===== src/rtl/regfile_arbiter_pkg.sv =====
// Shared types and defaults for the register-file arbiter and its round-robin helper.
package regfile_arbiter_pkg;

  localparam int unsigned NREQ   = 2;
  localparam int unsigned AW_DEF = 4;
  localparam int unsigned DW_DEF = 4;

  typedef enum logic {
    CLEAR = 1'b0,
    RUN   = 1'b1
  } state_t;

endpackage


===== src/rtl/regfile_arbiter_rr_arb2.sv =====
// Two-way round-robin grant: prio picks the winner only when both requesters are active.
module rr_arb2
  import regfile_arbiter_pkg::*;
(
  input  logic [NREQ-1:0] req,
  input  logic            prio,
  output logic [NREQ-1:0] gnt
);

  always_comb begin
    gnt = '0;
    if (req == 2'b11) begin
      gnt[prio] = 1'b1;
    end else begin
      gnt = req;
    end
  end

endmodule


===== src/rtl/regfile_arbiter.sv =====
// Shares a single-port register file between two requesters and walks every entry
// to clear it after reset and on command, since the file's own reset only clears one line.
module regfile_arbiter
  import regfile_arbiter_pkg::*;
#(
  parameter int unsigned AW = AW_DEF,
  parameter int unsigned DW = DW_DEF
) (
  input  logic          clk,
  input  logic          rst,
  input  logic          req0,
  input  logic          we0,
  input  logic [AW-1:0] addr0,
  input  logic [DW-1:0] wdata0,
  input  logic          req1,
  input  logic          we1,
  input  logic [AW-1:0] addr1,
  input  logic [DW-1:0] wdata1,
  output logic          gnt0,
  output logic          gnt1,
  output logic          rvalid0,
  output logic          rvalid1,
  output logic [DW-1:0] rdata,
  input  logic          clr_req,
  output logic          clr_busy,
  output logic          clr_done,
  output logic [AW-1:0] rf_addr,
  output logic [DW-1:0] rf_data,
  output logic          rf_en,
  output logic          rf_rst,
  input  logic [DW-1:0] rf_rout
);

  localparam logic [AW-1:0] CNT_MAX = AW'((2 ** AW) - 1);

  state_t          state_q, state_d;
  logic [AW-1:0]   clr_cnt_q, clr_cnt_d;
  logic            prio_q, prio_d;
  logic            rvalid0_q, rvalid1_q;
  logic            rd_issue0, rd_issue1;
  logic [NREQ-1:0] arb_gnt;

  rr_arb2 u_rr_arb2 (
    .req  ({req1, req0}),
    .prio (prio_q),
    .gnt  (arb_gnt)
  );

  // State, clear counter, priority pointer and read-valid flags
  always_ff @(posedge clk or negedge rst) begin
    if (!rst) begin
      state_q   <= CLEAR;
      clr_cnt_q <= '0;
      prio_q    <= 1'b0;
      rvalid0_q <= 1'b0;
      rvalid1_q <= 1'b0;
    end else begin
      state_q   <= state_d;
      clr_cnt_q <= clr_cnt_d;
      prio_q    <= prio_d;
      rvalid0_q <= rd_issue0;
      rvalid1_q <= rd_issue1;
    end
  end

  // Next-state and register-file drive
  always_comb begin
    state_d   = state_q;
    clr_cnt_d = clr_cnt_q;
    prio_d    = prio_q;
    gnt0      = 1'b0;
    gnt1      = 1'b0;
    rd_issue0 = 1'b0;
    rd_issue1 = 1'b0;
    clr_busy  = 1'b0;
    clr_done  = 1'b0;
    rf_addr   = addr0;
    rf_data   = wdata0;
    rf_en     = 1'b0;
    rf_rst    = 1'b0;

    case (state_q)
      CLEAR: begin
        rf_addr   = clr_cnt_q;
        rf_data   = '0;
        rf_en     = 1'b1;
        rf_rst    = 1'b1;
        clr_busy  = 1'b1;
        clr_cnt_d = clr_cnt_q + AW'(1);
        if (clr_cnt_q == CNT_MAX) begin
          clr_done  = 1'b1;
          clr_cnt_d = '0;
          state_d   = RUN;
        end
      end
      RUN: begin
        // A clear request pre-empts any pending access for this cycle
        if (clr_req) begin
          state_d   = CLEAR;
          clr_cnt_d = '0;
        end else if (arb_gnt[0]) begin
          gnt0      = 1'b1;
          rf_addr   = addr0;
          rf_data   = wdata0;
          rf_en     = we0;
          rd_issue0 = ~we0;
          prio_d    = 1'b1;
        end else if (arb_gnt[1]) begin
          gnt1      = 1'b1;
          rf_addr   = addr1;
          rf_data   = wdata1;
          rf_en     = we1;
          rd_issue1 = ~we1;
          prio_d    = 1'b0;
        end
      end
      default: state_d = CLEAR;
    endcase
  end

  assign rvalid0 = rvalid0_q;
  assign rvalid1 = rvalid1_q;
  assign rdata   = rf_rout;

endmodule


===== config.mk =====
export PLATFORM = asap7
export DESIGN_NAME = regfile_arbiter
export DESIGN_NICKNAME = d
export VERILOG_FILES = /design/src/rtl/regfile_arbiter_pkg.sv /design/src/rtl/regfile_arbiter_rr_arb2.sv /design/src/rtl/regfile_arbiter.sv
export SDC_FILE = /design/constraint.sdc
export NUM_CORES = 1
export LEC_CHECK = 0
export ABC_AREA = 1
export BUFFER_PORTS_ARGS = -buffer_cell BUFx2_ASAP7_75t_R
export CAP_MARGIN = 10
export CORE_AREA = 0.8 0.8 7.4 7.6
export CORNER = TC
export CTS_BUF_LIST = BUFx4_ASAP7_75t_R
export DETAILED_ROUTE_END_ITERATION = 8
export DIE_AREA = 0 0 8.2 8.4
export PLACE_DENSITY_LB_ADDON = 0.1
export SYNTH_ARGS = -nofsm -noshare
export SYNTH_HDL_FRONTEND = slang
export SYNTH_SLANG_ARGS = --single-unit

===== constraint.sdc =====
# times in ps, capacitances in fF
create_clock -name clk -period 600 [get_ports clk]
set_clock_uncertainty 15 [all_clocks]
set_input_delay 60 -clock clk [delete_from_list [all_inputs] [get_ports clk]]
set_output_delay 60 -clock clk [all_outputs]
set_load 3 [all_outputs]

# Word level (Yosys, flattened, before mapping)
# Index checks and enable logic that the tools add are counted.
# Widths: inputs -> output; s select.
# totals
register_bits	8
out_inout_bits	20
# op_classes
n_addsub	1
magnitude_cmp	2
n_reduce_logical	3
muxes	39
eq_ne	3
bitwise	4
# op_table
cell	n
$mux 4	8
$mux 1	24
$pmux 4 s2	3
$add 4x1->4 const B	1
$eq 4x4->1 const B	1
$not 1->1	4
$pmux 1 s2	2
$reduce_and 3->1	1
$eq 2x2->1 const B	1
$lt 1x2->1 const B	1
$mux 2	1
$ne 2x2->1 const B	1
$reduce_bool 2->1	1
$demux 1 s1	1
$ge 1x1->1 const B	1
$logic_and 1x1->1	1

# Logic depth before layout (Yosys ltp)
# Gate-level depths: netlist (run 1).
# depth
depth_word	9
ltp_mapped	5
ltp_nobuf	5

# Hierarchy
# Synthesis (run 1) repeated with hierarchy kept, for this count alone.
# hier_totals
hier_cells	87
hier_area_um2	10.833
# modules_own_cells
module	cells_each	seq_area_each_um2	area_each_um2	instances
regfile_arbiter	82	3.033	10.425	1
rr_arb2	5	0.000	0.408	1

# Least setup slack after synthesis (run 1)
# OpenSTA, ideal clock, no wires.
# synth_timing
path_type	register to output
start	register state_q
end	output port rf_en
stages_incl_launch_ff	6
slack_ps	326.1
arrival_time_ps	198.9
path_cell_list	DFFASRHQNx1 NOR2x2 NAND2x2 NOR2x2 NAND2x2 NAND2x2
# synth_between
elab_chain_len	2
# synth_lines
element	line	source
from (decl)	regfile_arbiter.sv:36	state_t state_q, state_d;
from (signal assigned)	regfile_arbiter.sv:58	state_q <= state_d;
$not 1->1	-	
$pmux 1 s2 (*)	regfile_arbiter.sv:82	case (state_q)
to (decl)	regfile_arbiter.sv:29	output logic rf_en,
# Mark *: on every way between the ends. The rest lies on a longest branch, timed or not.

# Final worst setup path (run 1)
# Ends and elaborated chain as after synthesis.

==> results.md, run 1 <==
- Initial Utilization: 0.236
- Worst r2r src: state_q
- Worst setup SP type: flop
- Reg2reg end: clr_cnt_q[3]
- Core Rows: 25
- Initial DRC Count: 9
- Sequential share of the synthesized area: 0.288
- Synthesized flop and latch total: 8
- Placed insts: 173
- Peak Freq: 2580 MHz
- Yosys top cell area share: 0.288
- Comb pwr share: 0.606
- # H-tree levels: 1
- Clock Latency Late Sink: about 46 ps
- Fin. Hold Viols: 0
- Total gr overflow: 0
- Vias: 826
- Post-Layout Cell Count: around 180
- Core area: 44.5 um^2
- Hold Worst Slack: 11.4 ps
- Core Util, Final: 0.336
- WL per Instance: between 1 and 1.5 um
- Area leader, netlist: DFFASRHQNx1
- CTS Buf Count: 3
- Final worst-path cycle share: 0.646
- Post-route ant nets: 0
- Clk network pwr share: 0.118
- Worst Setup EP: rf_en
- I/O Buffers: 38
- Slew HR: 0.541
- CP top delay family: simple AND/OR/NAND/NOR gates
- Clock sinks: 8
- CP Data Arrival Time: about 310 ps
- Largest net degree at the start of global routing: 15
- Ys flop type: DFFASRHQNx1
- Root Buffer: BUFx4
- Outcome: complete, no violations
- Post-synthesis cell area: 10.5 um^2
- Switching share of power: 0.474
- Leakage: 10.6 nW
- Top cell types by occurrence after synthesis: NOR2x1 (13), INVx1 (9), OAI21x1 (9)
- CP max stage cell: DFFASRHQNx1
- Worst Max-Slew Pin Slew: 147 ps
- Die area: 68.9 um^2
- Critical-path cell list: NOR2x2, NAND2x2, NOR2x2, NAND2x2, NAND2x2, BUFx2
- Maximum root-to-sink buffer count: 2
- Synth Area per Inst: 0.125 um^2
- Crit path from: state_q
- Post-CTS setup buffers: 0
- Flop2flop setup slack: 329 ps
- Internal cell power: approximately 64 uW
- Synth-to-Final Area Change: 42.2%
- DP HPWL: 187 um
- Share of cells above drive strength 1: 0.480
- Sw Pwr: 57.5 uW
- Flop pwr share: 0.276
- Min-delay worst type: in -> async
- CP endpoint kind: primary output
- First-pass GRT wire length: 382 um
- Max-cap violation count: 0
- Router iterations before antenna repair: 2
- Synth Instances: 84
- Crit-path max cell delay: around 120 ps
- R2R depth: 4
- Final setup vio count: 0
- WP depth: 6
- Slew Viols, Final: 0
- IO Count: 47
- Worst path most repeated cell: NAND2x2
- Critical path fanouts, max: 14
- Via density: 4.67
- Reg clk slew, reported paths: between 10 and 15 ps
- Crit path kind: reg -> out
- Worst vdd ir: 1.18 mV
- RSZ-0062 raised after global routing: no
- # diodes: 0
- CTS tree: built
- Cell Pwr Density: 8120 mW/mm^2
- RePlAce Congestion: 0.505
- Number of global-route vias before repair: about 870
- Netlist cell types: 21
- Final wirelength: between 200 and 250 um
- Most frequent cell after synthesis: NOR2x1
- Synth warn: 1
- GRT Total Usage: 0.0442
- Top cells by area, synth: DFFASRHQNx1 (29%), NOR2x1 (11%), OAI21x1 (10%)
- Nets@finish: 156
- CP required: about 530 ps
- Fin crit period: 388 ps
- CP bufs+invs: 1
- # DRC: 0
- Ys async rst share: 1.00
- Final TNS setup: 0 ps
- Die Ht: about 8.4 um
- Die X: 8.20 um
## cells in the final DEF, fill, tap and decap left out
cell type / instances
AND2x2: 5
AND3x1: 1
AO21x1: 2
AO22x1: 1
AOI21x1: 6
AOI22x1: 1
BUFx2: 39
BUFx4: 3
DFFASRHQNx1: 8
INVx1: 9
INVx2: 1
INVx3: 1
NAND2x1: 8
NAND2x2: 5
NAND3x2: 1
NOR2x1: 13
NOR2x2: 4
OA21x2: 1
OAI21x1: 9
TIEHIx1: 8
XOR2x2: 1
## how the worst min path moves through the flow
stage / start / to / slack [ps]
final: rst / rvalid0 / 11
after global routing: rst / rvalid0 / 13
after CTS: rst / rvalid0 / 12
after detailed placement: rst / clr_cnt_q[3] / 47
after global placement: rst / clr_cnt_q[2] / 47
after floorplan: rst / clr_cnt_q[0] / 24
## state kept, by name (all words and copies together) (netlist names)
signal / flops
rvalid0: 1
rvalid1: 1
clr_cnt_q: 4
state_q: 1
prio_q: 1
## power by group through the flow
stage                     Sequential, mW  Combinational (mW)  Clock (mW)
after floorplan                   0.0312              0.0601           0
after CTS                         0.0338              0.0748      0.0146
after detailed placement          0.0341              0.0745           0
final                             0.0335              0.0735      0.0143
after global routing              0.0344              0.0781      0.0153
after global placement            0.0340              0.0748           0
## stage by stage
step,worst slack (ps),total power [mW],cell area (um^2)
after floorplan,326,0.0912,10.8
after global placement,262,0.109,14.6
after detailed placement,259,0.109,14.6
after CTS,208,0.123,14.9
after global routing,198,0.128,14.9
final,212,0.121,14.9
## what timing repair did
action / 4_1_cts / 5_1_grt
gates resized for setup: 0 / 0
hold buffers: 1 / 0
endpoints found under the hold margin: 8 / 0
## layout make-up
class	instances	area, um^2
Tap cell	50	1.46
Sequential cell	8	3.03
Inverter	11	0.525
Tie cell	8	0.350
Timing Repair Buffer	39	2.84
Fill cell	234	29.5
Multi-Input combinational cell	58	6.43
Clock buffer	3	0.306
## layer usage
| metal | vias to the layer above | share of wire | wire length (um) | GRT usage |
|---|---|---|---|---|
| M1 | 335 | - | - | - |
| M2 | 418 | 0.40 | 88 | 0.0951 |
| M3 | 45 | 0.42 | 94 | 0.0809 |
| M4 | 28 | 0.12 | 26 | 0.0222 |
| M5 | 0 | 0.054 | 12 | 0.0186 |
| M6 | 0 | 0 | 0 | 0 |
| M7 | - | 0 | 0 | 0 |
## cells by family (layout without fill, tap and decap cells)
logic type | Yosys count | count (layout) | synth area share
other cells | 1 | 8 | 0.00416
simple gates | 37 | 37 | 0.377
xor+xnor | 1 | 1 | 0.0153
compound gates | 20 | 20 | 0.219
flops | 8 | 8 | 0.288
buf+inv | 17 | 53 | 0.0957
No activity file was read; power rests on OpenSTA's default activity.
==> inputs of run 2 (changes only) <==
- clock period: 600 -> 340 ps (I/O delays scaled with it)
==> results.md, run 2 (synthesized netlist as in run 1, its figures left out) <==
- Router iterations before antenna repair: 2 (unchanged)
- Fin crit period: around 300 ps
- Slew Viols, Final: 0 (unchanged)
- Worst setup SP type: flop
- Final TNS setup: 0 ps (unchanged)
- Total gr overflow: 0 (unchanged)
- Nets@finish: 159 (+1.9%)
- RePlAce Congestion: 0.499 (-1.3%)
- Worst Max-Slew Pin Slew: 68.6 ps (-78.2 ps)
- Fillers: 254 (+8.5%)
- Via density: 4.56 (-2.4%)
- Share of cells above drive strength 1: 0.492 (+0.0120)
- Cts hold-fix bufs: 3 (+2)
- Most common cell after layout, fill and taps aside: BUFx2
- Comb pwr share: 0.630 (+0.024)
- Root Buffer: BUFx4
- Core area: 44.5 um^2 (unchanged)
- Worst Setup EP: clr_done
- Flop pwr share: 0.254 (-0.022)
- First-pass GRT wire length: 392 um (+2.6%)
- Sw Pwr: 103 uW (+78%)
- CTS Buf Count: 3 (unchanged)
- Die X: 8.20 um (unchanged)
- # DRC: 0 (unchanged)
- Cell Pwr Density: 14,200 mW/mm^2 (+75%)
- Number of global-route vias before repair: 880 (+1.6%)
- Flop2flop setup slack: 125 ps (-204 ps)
- Top sig layer: M5
- Fin. Hold Viols: 0 (unchanged)
- Reg clk slew, reported paths: 13 ps (about the same)
- Final worst-path cycle share: 0.903
- Maximum root-to-sink buffer count: 2 (unchanged)
- DR WL M3: 105 um (+12%)
- Largest net degree at the start of global routing: 11 (-4)
- CP endpoint kind: primary output
- Switching share of power: 0.474 (about the same)
- I/O Buffers: 38 (unchanged)
- # H-tree levels: 1 (unchanged)
- Crit path from: state_q
- Worst r2r src: state_q
- M4 WL: 30 um (+15%)
- Most frequent cells in the layout: BUFx2 (41), NOR2x1 (13), INVx1 (9), OAI21x1 (9)
- RSZ-0062 raised after global routing: no
- Peak Freq: around 3300 MHz
- Final setup vio count: 0 (unchanged)
- CTS tree: built
- Die area: 68.9 um^2 (unchanged)
- Clock Latency Late Sink: 46 ps (about the same)
- Largest Register: clr_cnt_q
- GRT Total Usage: 0.0459 (+0.00169)
- Worst vdd ir: 2.28 mV (+94%)
- Slew HR: 0.786 (+0.244)
- Post-CTS setup buffers: 0 (unchanged)
- Largest register FFs: 4 (unchanged)
- Internal cell power: 114 uW (+78%)
- Final instance area: 15.2 um^2 (+1.6%)
- Outcome: complete, no violations
- Placed inst area: 14.7 um^2 (+0.60%)
- Max-cap violation count: 0 (unchanged)
- IO Count: 47 (unchanged)
- Synth-to-Final Area Change: 44.4%
- Leakage: 10.9 nW (+3.0%)
- WL per Instance: 1.27 um (+1.4%)
- CP Data Arrival Time: 258 ps (-54 ps)
- Reg2reg end: clr_cnt_q[3]
- R2R depth: 4 (unchanged)
- Min-delay worst type: in -> async
- DP HPWL: 196 um (+4.9%)
- Clock sinks: 8 (unchanged)
- CP required: 291 ps (-234 ps)
- Clk network pwr share: 0.116 (-0.002)
- Initial Utilization: 0.236 (unchanged)
- Vias: 820 (-0.73%)
- Initial DRC Count: 12 (+3)
- Core Rows: 25 (unchanged)
- Crit path kind: reg -> out
- Final wirelength: 229 um (+3.2%)
- Critical path fanouts, max: 10 (-4)
- Die Ht: 8.40 um (unchanged)
- # diodes: 0 (unchanged)
- Wl on M2: 82 um (-6.8%)
- Resize count post-CTS: 0 (unchanged)
- Post-route ant nets: 0 (unchanged)
run 2: cell count changes in the layout (fill, tap and decap cells not counted):
cell   previous run  this run
BUFx2            39        41
BUFx3             0         1
run 2: area by class of cell:
cell class / instances / area, um^2 / area share
Sequential cell: 8 / 3.03 / 0.200
Multi-Input combinational cell: 58 / 6.43 / 0.424
Inverter: 11 / 0.525 / 0.0346
Tie cell: 8 / 0.350 / 0.0231
Timing Repair Buffer: 42 / 3.08 / 0.203
Tap cell: 50 / 1.46 / 0.0961
Clock buffer: 3 / 0.306 / 0.0202
run 2: through the flow:
| step | std cells | hold slack (ps) | utilization | setup slack [ps] | total power, mW |
|---|---|---|---|---|---|
| final | 180 | 1.55 | 0.341 | 32.8 | 0.216 |
| after global routing | 180 | 3.04 | 0.341 | 23.4 | 0.228 |
| after CTS | 180 | 1.69 | 0.341 | 30.6 | 0.219 |
| after detailed placement | 174 | 20.1 | 0.330 | 82.2 | 0.193 |
| after global placement | 174 | 20.7 | 0.330 | 83.7 | 0.193 |
| after floorplan | 91 | -2.16 | - | 92.1 | 0.161 |
run 2: power groups by stage:
| stage | combinational [mW] | sequential [mW] | clock (mW) |
|---|---|---|---|
| floorplan | 0.106 | 0.0550 | 0 |
| global placement | 0.137 | 0.0556 | 0 |
| detailed placement | 0.137 | 0.0558 | 0 |
| CTS | 0.138 | 0.0552 | 0.0257 |
| global route | 0.145 | 0.0562 | 0.0272 |
| finish | 0.136 | 0.0549 | 0.0251 |
run 2: critical path: stages, from the launching register on:
cell	delay [ps]
DFFASRHQNx1	85
BUFx3	43
NAND2x2	22
NOR2x2	14
AND2x2	23
BUFx2	23
run 2: per-layer routing:
metal	GRT usage	up-vias
M3	0.0900	47
M6	0	0
M2	0.0878	406
M1	-	341
M7	0	-
M5	0.0186	0
M4	0.0283	26
run 2: worst min-delay path by stage:
stage / depth (start not counted) / end / startpoint / slack, ps
floorplan: 0 / clr_cnt_q[0] / rst / -2
global placement: 1 / clr_cnt_q[0] / rst / 21
detailed placement: 1 / clr_cnt_q[0] / rst / 20
CTS: 3 / clr_cnt_q[0] / rst / 2
global route: 3 / clr_cnt_q[0] / rst / 3
finish: 3 / clr_cnt_q[0] / rst / 2
